--- src/rtl/ov_capture.sv ---
// ov_capture: captures RGB565 pixels from an OV-style camera bus (vsync, href,
// pclk, 8-bit data) into the clk_sys domain. Every camera pin is oversampled
// through synchronisers, so clk_sys must run at least 4x faster than ov_pclk.
// Two bytes per pixel, first byte high. Per-frame pixel coordinates, frame
// strobes, a completed-frame counter and sticky line/frame error flags.
module ov_capture #(
  parameter int H_PIX   = 640,
  parameter int V_LINES = 480
) (
  input  logic        clk_sys,
  input  logic        rst,
  input  logic        cap_en,
  input  logic        ov_vsync,
  input  logic        ov_href,
  input  logic        ov_pclk,
  input  logic [7:0]  ov_data,
  output logic        pix_vld,
  output logic [15:0] pix_data,
  output logic [9:0]  pix_x,
  output logic [9:0]  pix_y,
  output logic        frame_start,
  output logic        frame_done,
  output logic [7:0]  frame_cnt,
  output logic        line_err,
  output logic        frame_err
);

  localparam logic [1:0] ST_IDLE    = 2'd0;
  localparam logic [1:0] ST_WAIT_VS = 2'd1;
  localparam logic [1:0] ST_ACTIVE  = 2'd2;

  localparam logic [9:0] H_LIM = 10'(H_PIX);
  localparam logic [9:0] V_LIM = 10'(V_LINES);
  localparam logic [9:0] Y_MAX = 10'd1023;

  // Synchroniser stages; s2 is the stage all decisions are taken from.
  logic       r_vs_s1, r_vs_s2, r_vs_d;
  logic       r_hr_s1, r_hr_s2, r_hr_d;
  logic       r_pc_s1, r_pc_s2, r_pc_s3;
  logic [7:0] r_dat_s1, r_dat_s2;

  // Capture state.
  logic [1:0]  r_state;
  logic        r_phase;
  logic [7:0]  r_hi_byte;
  logic [9:0]  r_x;
  logic [9:0]  r_y;
  logic        r_inc;
  logic        r_pix_vld;
  logic [15:0] r_pix_data;
  logic        r_frame_start;
  logic        r_frame_done;
  logic [7:0]  r_frame_cnt;
  logic        r_line_err;
  logic        r_frame_err;

  logic       w_sample;
  logic       w_vs_rise;
  logic       w_vs_fall;
  logic       w_hr_fall;
  logic [9:0] w_x_cur;

  // pclk rising edge seen on the synchronised copy; href/data come from the
  // same stage so they are aligned with the edge that qualifies them.
  assign w_sample  = r_pc_s2 & ~r_pc_s3;
  assign w_vs_rise = r_vs_s2 & ~r_vs_d;
  assign w_vs_fall = ~r_vs_s2 & r_vs_d;
  assign w_hr_fall = ~r_hr_s2 & r_hr_d;

  // pix_x is bumped one cycle after the pixel strobe so the strobe cycle
  // still shows the pixel's own column; comparisons must see the bumped value.
  assign w_x_cur = r_inc ? (r_x + 10'd1) : r_x;

  // Synchronise all camera pins and keep one history stage for edge detection.
  always_ff @(posedge clk_sys) begin
    if (rst) begin
      r_vs_s1  <= 1'b0;
      r_vs_s2  <= 1'b0;
      r_vs_d   <= 1'b0;
      r_hr_s1  <= 1'b0;
      r_hr_s2  <= 1'b0;
      r_hr_d   <= 1'b0;
      r_pc_s1  <= 1'b0;
      r_pc_s2  <= 1'b0;
      r_pc_s3  <= 1'b0;
      r_dat_s1 <= 8'd0;
      r_dat_s2 <= 8'd0;
    end else begin
      // NOTE: non-blocking assignments make each stage take the previous
      // stage's old value; blocking ones would collapse the chain to one flop.
      r_vs_s1  <= ov_vsync;
      r_vs_s2  <= r_vs_s1;
      r_vs_d   <= r_vs_s2;
      r_hr_s1  <= ov_href;
      r_hr_s2  <= r_hr_s1;
      r_hr_d   <= r_hr_s2;
      r_pc_s1  <= ov_pclk;
      r_pc_s2  <= r_pc_s1;
      r_pc_s3  <= r_pc_s2;
      r_dat_s1 <= ov_data;
      r_dat_s2 <= r_dat_s1;
    end
  end

  // Frame/line/pixel state machine, counters and error flags.
  always_ff @(posedge clk_sys) begin
    if (rst) begin
      r_state       <= ST_IDLE;
      r_phase       <= 1'b0;
      r_hi_byte     <= 8'd0;
      r_x           <= 10'd0;
      r_y           <= 10'd0;
      r_inc         <= 1'b0;
      r_pix_vld     <= 1'b0;
      r_pix_data    <= 16'd0;
      r_frame_start <= 1'b0;
      r_frame_done  <= 1'b0;
      r_frame_cnt   <= 8'd0;
      r_line_err    <= 1'b0;
      r_frame_err   <= 1'b0;
    end else begin
      r_pix_vld     <= 1'b0;
      r_frame_start <= 1'b0;
      r_frame_done  <= 1'b0;
      r_inc         <= 1'b0;
      if (r_inc) begin
        r_x <= r_x + 10'd1;
      end

      case (r_state)
        ST_IDLE: begin
          if (cap_en) begin
            r_state <= ST_WAIT_VS;
          end
        end

        ST_WAIT_VS: begin
          if (w_vs_fall) begin
            r_state       <= ST_ACTIVE;
            r_frame_start <= 1'b1;
            r_x           <= 10'd0;
            r_y           <= 10'd0;
            r_phase       <= 1'b0;
            r_line_err    <= 1'b0;
            r_frame_err   <= 1'b0;
          end
        end

        ST_ACTIVE: begin
          if (w_vs_rise) begin
            // End of frame; cap_en is only consulted here.
            r_frame_done <= 1'b1;
            r_frame_cnt  <= r_frame_cnt + 8'd1;
            if (r_y != V_LIM) begin
              r_frame_err <= 1'b1;
            end
            r_state <= cap_en ? ST_WAIT_VS : ST_IDLE;
          end else if (w_hr_fall) begin
            // End of line: a short/long line or a dangling odd byte is an error.
            if ((w_x_cur != H_LIM) || r_phase) begin
              r_line_err <= 1'b1;
            end
            r_y     <= (r_y == Y_MAX) ? r_y : (r_y + 10'd1);
            r_x     <= 10'd0;
            r_phase <= 1'b0;
          end else if (w_sample && r_hr_s2) begin
            if (!r_phase) begin
              r_hi_byte <= r_dat_s2;
              r_phase   <= 1'b1;
            end else begin
              r_phase <= 1'b0;
              if (w_x_cur == H_LIM) begin
                // Line overrun: drop the pixel, hold the column.
                r_line_err <= 1'b1;
              end else begin
                r_inc <= 1'b1;
                // Lines past V_LINES are tracked for the line count only.
                if (r_y < V_LIM) begin
                  r_pix_vld  <= 1'b1;
                  r_pix_data <= {r_hi_byte, r_dat_s2};
                end
              end
            end
          end
        end

        default: r_state <= ST_IDLE;
      endcase
    end
  end

  assign pix_vld     = r_pix_vld;
  assign pix_data    = r_pix_data;
  assign pix_x       = r_x;
  assign pix_y       = r_y;
  assign frame_start = r_frame_start;
  assign frame_done  = r_frame_done;
  assign frame_cnt   = r_frame_cnt;
  assign line_err    = r_line_err;
  assign frame_err   = r_frame_err;

endmodule

--- config.mk ---
export PLATFORM = ihp-sg13g2
export DESIGN_NAME = ov_capture
export DESIGN_NICKNAME = d
export VERILOG_FILES = /design/src/rtl/ov_capture.sv
export SDC_FILE = /design/constraint.sdc
export NUM_CORES = 1
export LEC_CHECK = 0
export BUFFER_PORTS_ARGS = -buffer_cell sg13g2_buf_2
export CORE_MARGIN = 20
export CORE_UTILIZATION = 50
export CTS_BUF_LIST = sg13g2_buf_4
export DETAILED_ROUTE_END_ITERATION = 10
export HOLD_SLACK_MARGIN = 0.15
export PLACE_DENSITY = 0.71
export SLEW_MARGIN = 25
export SYNTH_ARGS = -nofsm -noshare
export SYNTH_HDL_FRONTEND = slang
export SYNTH_SLANG_ARGS = --single-unit
--- constraint.sdc ---
create_clock -name clk_sys -period 3.1 [get_ports clk_sys]
set_input_delay 0.155 -clock clk_sys [delete_from_list [all_inputs] [get_ports clk_sys]]
set_output_delay 0.155 -clock clk_sys [all_outputs]
set_load 0.02 [all_outputs]
==> run summary, run 1 <==
status - finished, violations left
failing checks - fanout limit
Max Freq - 0.657 GHz
Netlist cell types - 32
GRT Total Usage - 6.06%
CTS Hold Buffers Added - 13
Metal4 WL post-DR - 173 um
mean post-synth cell area - 19.4 um^2
vias post-DR - 2785
Final min period - 1520 ps
Slew Viols, Final - 0
Max-cap violations - 0
CTS Root Buffer Type - buf_4
Vias/cell - 5.04
largest net degree at the start of global routing - 17
# diodes - 0
CP max FO - 8
Reg area - 4210 um^2
worst skew pair latency - 280 ps
CP arrival - 1690 ps
Core ar. - 13400 um^2
Reg clk slew, reported paths - 50 ps
vias in the first global route - 2859
total routed wirelength - 11100 um
PD cells - 233 nW/um^2
global route overflow - 0
# IOs - 63
gpl congestion - 0.526
Die W - 159 um
WP data required - 3260 ps
std cell rows - 30
Well Taps - 0
RSZ-0062 raised after global routing - no
Worst Hold Class - flip-flop to flip-flop
fillers - 657
CTS Buf Count - 17
WL Metal2 - 6040 um
Metal3 Wirelength - 4890 um
PortBufs - 62
1st-pass router iterations - 4
cells after synthesis - 362
period utilisation layout - 49.1%
leakage - 0.337 uW
Mapped Area - 7030 um^2
post-CTS setup buffer count - 0
yosys warns - 1
area occupied by multi-input gates - 2570 um^2
first-pass GRT wire length - 17700 um
sequential-to-total area share from yosys stat - 59.9%
H-tree depth - 4
share of layout cells above drive strength 1 - 16.5%
DRT antenna net count - 0
fin nets - 559
Routed WL per cell - 20.1 um
Slew @ Worst Pin - 306 ps
Setup Crit Path Kind - flip-flop to flip-flop
max-fanout violation count - 1
Worst Skew - 7.64 ps
Peak VDD IR - 2800 uV
die area - 25200 um^2
Initial DRC Count - 134
CTS tree - done
Yosys reg bits - 86
Worst setup EP type - flip-flop
Core Util, Final - 64.9%
initial antenna violation count - 0
final setup violating endpoints - 0
Post-DP HPWL - 8720 um
Setup TNS Final - 0 ps
clk buf depth - 2
worst rel slew slack - 87.8%
Layout area overhead - 23.5%
CP startpoint kind - flip-flop
Hold Vio Cnt, Final - 0
CTS resizes - 0
CTS sink cnt - 86
Vert. Die Dim - 159 um
DRC - 0
Initial Utilization - 52.5%
worst max-delay path, cell delays in order, from the launching register on:
cell and delay (ps):
dfrbpq_1 240, nor2b_1 190, a22oi_1 200, nor2_1 150
and3_1 180, buf_1 220, mux2_2 220
routing by layer:
metal	GRT usage, %	part of all wire (%)	vias to the layer above
Metal5	0	0	-
Metal4	0	1.6	0
Metal3	9.71	44	45
Metal2	15.2	54	1172
Metal1	-	-	1568
cell families (layout without fill, tap and decap cells):
kind of cell / count (synthesis) / count (layout) / share of synthesized area, %
DFF: 86 / 86 / 59.9
xor gates and xnor gates: 19 / 19 / 3.92
buffers and inverters: 26 / 132 / 3.43
other: 1 / 86 / 0.103
AOI/OAI and AO/OA: 34 / 34 / 4.85
muxes: 19 / 19 / 5.06
and+or+nand+nor: 177 / 177 / 22.8
area by class of cell:
| class | count | area share, % |
|---|---|---|
| sequential | 86 | 48.5 |
| multi-input combinational | 249 | 29.6 |
| timing repair buffer | 95 | 10.6 |
| tie | 86 | 7.19 |
| clock buffer | 17 | 2.84 |
| clock inverter | 10 | 0.627 |
| inverter | 10 | 0.627 |
stage by stage:
stage / cells / hold slack [ps] / power, uW / worst slack [ps] / instance area (um^2)
finish: 553 / 259 / 2030 / 1580 / 8690
global route: 553 / 266 / 2090 / 1440 / 8690
CTS: 553 / 260 / 2040 / 1570 / 8690
detailed placement: 513 / 248 / 1580 / 1590 / 8170
global placement: 513 / 248 / 1580 / 1650 / 8170
floorplan: 447 / 245 / 1570 / 1760 / 7650
cells in the mapped netlist, drive strengths merged:
cell    instances  area share, %
or4             1           0.23
a22oi           4           0.62
nand4           8            1.2
nand3b          3           0.54
inv            10           0.77
nor3            5           0.64
a221oi          2           0.41
tiehi           1           0.10
mux2           19            5.1
dfrbpq         86             60
nor2           34            3.5
o21ai           3           0.39
a21oi          21            2.7
nand3          12            1.5
buf            16            2.7
nor4            6            1.1
xor2           11            2.3
and4            3           0.67
nor2b          63            8.2
nand2          20            2.1
xnor2           8            1.7
nand2b         16            2.1
and2            2           0.26
and3            3           0.54
a21o            4           0.72
or2             1           0.13
cell usage in the layout, fill, tap and decap left out, drive strengths merged, types with 5 or more instances in the layout:
master,instances
nand2,20
nand3,12
nor4,6
mux2,19
inv,20
buf,99
nand2b,16
nor3,5
xor2,11
a21oi,21
xnor2,8
nor2b,63
dfrbpq,86
dlygate4sd3,13
tiehi,86
nand4,8
nor2,34
path summary, 6_finish.rpt:
check / slack [ps] / cells after the start / start / endpoint
worst max-delay path: 1580 / 6 / r_state[0] / pix_data[0]
worst min-delay path: 260 / 1 / r_dat_s1[7] / r_dat_s2[7]
worst max register to register: 1580 / 6 / r_state[0] / pix_data[0]
worst min register to register: 260 / 1 / r_dat_s1[7] / r_dat_s2[7]
where the power goes:
part,switching [uW],internal [uW]
Sequential,3.88,1510
Combinational,32.8,26.9
Clock,241,210
Total,278,1750
registers in the layout, summed over array words and instances (netlist names), 2 cells and up:
signal	flops
frame_cnt	8
r_dat_s1	8
pix_x	10
pix_data	16
r_hi_byte	8
r_dat_s2	8
pix_y	10
r_state	2
Note: power is estimated with default switching activity, not from simulation.
==> inputs of run 2 (changes only) <==
- clock period: 3.1 -> 1.5 ns (I/O delays scaled with it)
==> run 2 against run 1 <==
  * The flow still finishes with violations (fanout limit)
  * Core utilization is 0.70 points higher
  * Highest routed layer unchanged
  * Die area did not move
  * Count of clock-buffer cells in the layout did not move
  * First-iteration DRC count increased by 16%
  * Global-route usage barely moved
  * Combinational power is 110% higher
  * Sequential share of layout area shrank 0.52 points
  * Via count grew 0.25%
  * Fmax increased by 9.9%
  * Sequential power increased by 110%
==> run summary, run 2 (synthesis results as in run 1) <==
status - finished, violations left
failing checks - fanout limit
Initial DRC Count - 155 (+16%)
Hold Vio Cnt, Final - 0 (unchanged)
Seq pwr share - 74.7% (about the same)
RR Startpoint - pix_x[1]
CTS tree - done
hold_ws - 257 ps (-2.32 ps)
global route overflow - 0 (unchanged)
vias post-DR - 2792 (+0.25%)
top cell family by delay on the critical path - simple AND/OR/NAND/NOR gates
switching share of power - 13.7% (about the same)
Cell Chain, Critical Path - and4_2 -> and4_2 -> a22oi_1 -> and3_2 -> buf_2 -> mux2_2
die area - 25200 um^2 (unchanged)
leakage - 0.331 uW (-1.8%)
# diodes - 0 (unchanged)
std cell rows - 30 (unchanged)
Worst Hold Class - flip-flop to flip-flop
max incr delay on CP - 240 ps (about the same)
period utilisation layout - 92.4% (+43 points)
clk buf depth - 2 (unchanged)
Max stage delay cell, worst path - and4_2
Worst Skew - 9.56 ps (+1.92 ps)
Metal4 WL post-DR - 232 um (+34%)
PD cells - 477 nW/um^2 (+100%)
Metal3 Wirelength - 4720 um (-3.6%)
# IOs - 63 (unchanged)
most frequent cells in the layout - dfrbpq_1 (86), tiehi (86), buf_2 (64), nor2b_1 (61), nor2_1 (34)
fillers - 661 (+0.61%)
Layout area overhead - 24.8%
Slew Viols, Final - 0 (unchanged)
Vias/cell - 4.96 (-1.5%)
total routed wirelength - 10800 um (-2.5%)
CTS Root Buffer Type - buf_4
CP startpoint kind - flip-flop
Core ar. - 13400 um^2 (unchanged)
non-filler cells, final - 563 (+1.8%)
Slew @ Worst Pin - 289 ps (-16.1 ps)
Worst setup EP type - flip-flop
CTS Buf Count - 17 (unchanged)
crit-path most repeated cell - and4_2
fin nets - 569 (+1.8%)
Max-cap violations - 0 (unchanged)
WL Metal2 - 5870 um (-2.8%)
vias in the first global route - 2877 (+0.63%)
share of layout cells above drive strength 1 - 16.7% (+0.24 points)
Final min period - 1390 ps (-137 ps)
Die W - 159 um (unchanged)
max-fanout violation count - 1 (unchanged)
H-tree depth - 4 (unchanged)
Reg clk slew, reported paths - 50 ps (about the same)
largest net degree at the start of global routing - 17 (unchanged)
RSZ-0062 raised after global routing - no
P_int - 3620 uW (+110%)
Worst Min Path Start - r_dat_s1[4]
max reg flops - 16 (unchanged)
Placed Cells - 521 (+1.6%)
CTS sink cnt - 86 (unchanged)
Peak VDD IR - 8330 uV (+200%)
Initial Utilization - 52.5% (unchanged)
gpl congestion - 0.530 (+0.74%)
worst skew pair latency - 290 ps (about the same)
CP arrival - 1560 ps (-130 ps)
GRT Total Usage - 6.06% (about the same)
CP bufs+invs - 1 (unchanged)
Clk pwr share - 22.2% (about the same)
initial antenna violation count - 0 (unchanged)
CP max FO - 8 (unchanged)
Routed WL per cell - 19.2 um (-4.3%)
Setup Crit Path Kind - flip-flop to flip-flop
final setup violating endpoints - 0 (unchanged)
first-pass GRT wire length - 17500 um (-1.0%)
Max Freq - 0.721 GHz (+9.9%)
worst rel slew slack - 88.5% (+0.64 points)
CP startpoint - pix_x[1]
DRC - 0 (unchanged)
PortBufs - 62 (unchanged)
Well Taps - 0 (unchanged)
Vert. Die Dim - 159 um (unchanged)
1st-pass router iterations - 4 (unchanged)
flop-to-flop setup slack - 110 ps (-1460 ps)
Comb pwr share - 3.0% (about the same)
WP data required - 1670 ps (-1590 ps)
Setup TNS Final - 0 ps (unchanged)
DRT antenna net count - 0 (unchanged)
Post-Place Setup Slack - 82.4 ps (-1510 ps)
Post-DP HPWL - 8400 um (-3.7%)
setup ws final - 114 ps (-1460 ps)
Psw - 574 uW (+110%)
==> run 2: per-layer routing <==
metal / vias up / share of wire (%) / GRT usage, %
Metal3: 45 / 44 / 9.41
Metal2: 1164 / 54 / 15.6
Metal5: - / 0 / 0
Metal4: 0 / 2.1 / 0
Metal1: 1583 / - / -
==> run 2: per-stage QoR <==
stage                     power, uW  instance area (um^2)  util (%)
after floorplan                3240                  7650         -
after global placement         3270                  8230      61.5
after detailed placement       3270                  8230      61.5
after CTS                      4220                  8780      65.6
after global routing           4320                  8780      65.6
final                          4190                  8780      65.6
==> run 2: final cells by class <==
cell class / count / area [um^2] / area share (%)
sequential: 86 / 4210 / 48.0
tie: 86 / 624 / 7.11
clock inverter: 10 / 54.4 / 0.620
inverter: 10 / 54.4 / 0.620
timing repair buffer: 105 / 1010 / 11.6
multi-input combinational: 249 / 2570 / 29.3
clock buffer: 17 / 247 / 2.81
==> run 2: worst paths after layout <==
path	depth (start not counted)	endpoint
setup / recovery	6	pix_data[3]
hold / removal	1	r_dat_s2[4]
setup reg to reg	6	pix_data[3]
hold reg to reg	1	r_dat_s2[4]
==> run 2: power groups by stage <==
stage | Combinational [uW] | Sequential [uW] | Clock, uW
4_1_cts | 124 | 3130 | 966
2_1_floorplan | 73.6 | 3170 | 0
3_3_place_gp | 99.5 | 3170 | 0
6_report | 128 | 3130 | 931
5_1_grt | 143 | 3130 | 1050
3_5_place_dp | 100 | 3170 | 0
==> run 2: what timing repair did <==
action | CTS | global route
setup buffers | 0 | 0
resized for setup | 0 | 1
setup endpoints to repair | 0 | 8
hold buffers | 15 | 0
endpoints found under the hold margin | 31 | 0
==> inputs of run 3 (changes only) <==
- CORE_UTILIZATION: 50 -> 45
- PLACE_DENSITY: 0.71 -> 0.64
==> run 3 against run 2 <==
  * The flow still finishes with violations (fanout limit)
  * Power shrank 0.23%
  * Sequential share of layout area is essentially flat
  * Largest power group unchanged
  * Via count shrank 0.11%
  * Core utilization shrank 7.5 points
  * Critical endpoint is now pix_data[2]
  * Cell count is the same
==> run summary, run 3 (synthesis results as in run 1) <==
status - finished, violations left
failing checks - fanout limit
Setup Crit Path Kind - flip-flop to flip-flop
Hold Vio Cnt, Final - 0 (unchanged)
RSZ-0062 raised after global routing - no
P_int - 3610 uW (about the same)
clk buf depth - 2 (unchanged)
max-fanout violation count - 1 (unchanged)
Peak VDD IR - 7670 uV (-7.9%)
Well Taps - 0 (unchanged)
worst rel slew slack - 88.0% (-0.49 points)
Setup TNS Final - 0 ps (unchanged)
Vias/cell - 4.95 (-0.11%)
Clk pwr share - 22.1% (about the same)
Seq pwr share - 74.9% (+0.2 points)
Max stage delay cell, worst path - dfrbpq_1
vias in the first global route - 2907 (+1.0%)
CP arrival - 1570 ps (about the same)
Die W - 165 um (+4.0%)
CTS Root Buffer Type - buf_4
final setup violating endpoints - 0 (unchanged)
max incr delay on CP - 240 ps (about the same)
total routed wirelength - 11100 um (+2.5%)
WP data required - 1670 ps (about the same)
switching share of power - 13.6% (-0.14 points)
CP max FO - 8 (unchanged)
PortBufs - 62 (unchanged)
global route overflow - 0 (unchanged)
Worst setup EP type - flip-flop
CP startpoint kind - flip-flop
std cell rows - 32 (+6.7%)
GRT Total Usage - 5.78% (-0.28 points)
CTS tree - done
Cell Chain, Critical Path - nor2b_1 -> a22oi_1 -> nor2_1 -> and3_1 -> buf_2 -> mux2_2
DRT antenna net count - 0 (unchanged)
Worst Skew - 8.20 ps (-1.36 ps)
Final min period - 1400 ps (+14.4 ps)
Metal4 WL post-DR - 87 um (-63%)
gpl congestion - 0.493 (-7.0%)
Metal3 Wirelength - 4820 um (+2.1%)
vias post-DR - 2789 (-0.11%)
Worst Hold Class - flip-flop to flip-flop
Comb pwr share - 3.0% (about the same)
Max Freq - 0.714 GHz (-1.0%)
Reg clk slew, reported paths - 40 ps (about the same)
largest net degree at the start of global routing - 17 (unchanged)
hold_ws - 261 ps (+3.81 ps)
leakage - 0.433 uW (+31%)
Slew Viols, Final - 0 (unchanged)
Initial DRC Count - 129 (-17%)
max reg flops - 16 (unchanged)
DRC - 0 (unchanged)
# diodes - 0 (unchanged)
worst skew pair latency - 280 ps (about the same)
Vert. Die Dim - 165 um (+4.0%)
die area - 27200 um^2 (+8.3%)
H-tree depth - 4 (unchanged)
Core Util, Final - 58.1% (-7.5 points)
CTS Buf Count - 17 (unchanged)
Max-cap violations - 0 (unchanged)
most frequent cells in the layout - dfrbpq_1 (86), tiehi (86), buf_2 (65), nor2b_1 (61), nor2_1 (34)
Initial Utilization - 46.6% (-5.9 points)
1st-pass router iterations - 4 (unchanged)
Layout area overhead - 24.7%
# IOs - 63 (unchanged)
Core ar. - 15100 um^2 (+13%)
period utilisation layout - 93.4% (+0.96 points)
first-pass GRT wire length - 17700 um (+1.1%)
CTS sink cnt - 86 (unchanged)
fin nets - 569 (unchanged)
PD cells - 477 nW/um^2 (-0.13%)
Routed WL per cell - 19.7 um (+2.5%)
Psw - 566 uW (-1.3%)
share of layout cells above drive strength 1 - 16.9% (+0.18 points)
Slew @ Worst Pin - 302 ps (+12.2 ps)
Post-DP HPWL - 8790 um (+4.6%)
WL Metal2 - 6170 um (+5.1%)
initial antenna violation count - 0 (unchanged)
## run 3: cell count changes in the layout (fill, tap and decap cells not counted)
| cell | delta |
|---|---|
| and3_1 | +1 |
| buf_2 | +1 |
| buf_4 | +1 |
| and3_2 | -1 |
| dlygate4sd3_1 | -2 |
## run 3: layer usage
| layer | global-route usage, % | up-vias | part of all wire, % |
|---|---|---|---|
| Metal1 | - | 1582 | - |
| Metal2 | 14.5 | 1174 | 56 |
| Metal4 | 0 | 2 | 0.78 |
| Metal5 | 0 | - | 0.11 |
| Metal3 | 9.19 | 31 | 43 |
## run 3: area by class of cell
class / instances / area (um^2)
clock inverter: 10 / 54.4
clock buffer: 17 / 247
tie: 86 / 624
timing repair buffer: 105 / 1010
multi-input combinational: 249 / 2570
sequential: 86 / 4210
inverter: 10 / 54.4
fill: 828 / 6330
## run 3: critical path, delay by kind of cell (launching register included)
kind,cells,cell delay [ps]
mux,1,200
compound gates,1,150
flops,1,240
simple gates,3,520
buf+inv,1,180
## run 3: path summary, 6_finish.rpt
kind / startpoint / end / slack (ps) / cells past startpoint
hold reg to reg: r_dat_s1[0] / r_dat_s2[0] / 260 / 1
hold / removal: r_dat_s1[0] / r_dat_s2[0] / 260 / 1
setup reg to reg: r_state[0] / pix_data[2] / 100 / 6
setup / recovery: r_state[0] / pix_data[2] / 100 / 6
## run 3: what timing repair did
| action | CTS | global route |
|---|---|---|
| resized for setup | 0 | 1 |
| hold buffers | 13 | 0 |
| endpoints found under the hold margin | 24 | 0 |
| setup buffers | 0 | 2 |
| endpoints found under the setup margin | 0 | 4 |
## run 3: power groups by stage
| stage | Combinational (uW) | Clock [uW] | Sequential, uW |
|---|---|---|---|
| finish | 125 | 924 | 3130 |
| global route | 139 | 1050 | 3130 |
| CTS | 122 | 969 | 3130 |
| floorplan | 73.6 | 0 | 3170 |
| detailed placement | 102 | 0 | 3170 |
| global placement | 101 | 0 | 3170 |
## run 3: stage by stage
stage | cell area (um^2) | power [uW] | cells | setup slack (ps)
6_report | 8770 | 4180 | 563 | 99.6
5_1_grt | 8770 | 4320 | 563 | 1.36
4_1_cts | 8750 | 4220 | 561 | 66.7
3_5_place_dp | 8230 | 3270 | 521 | 74.8
3_3_place_gp | 8230 | 3270 | 521 | 130
2_1_floorplan | 7650 | 3240 | 447 | 158
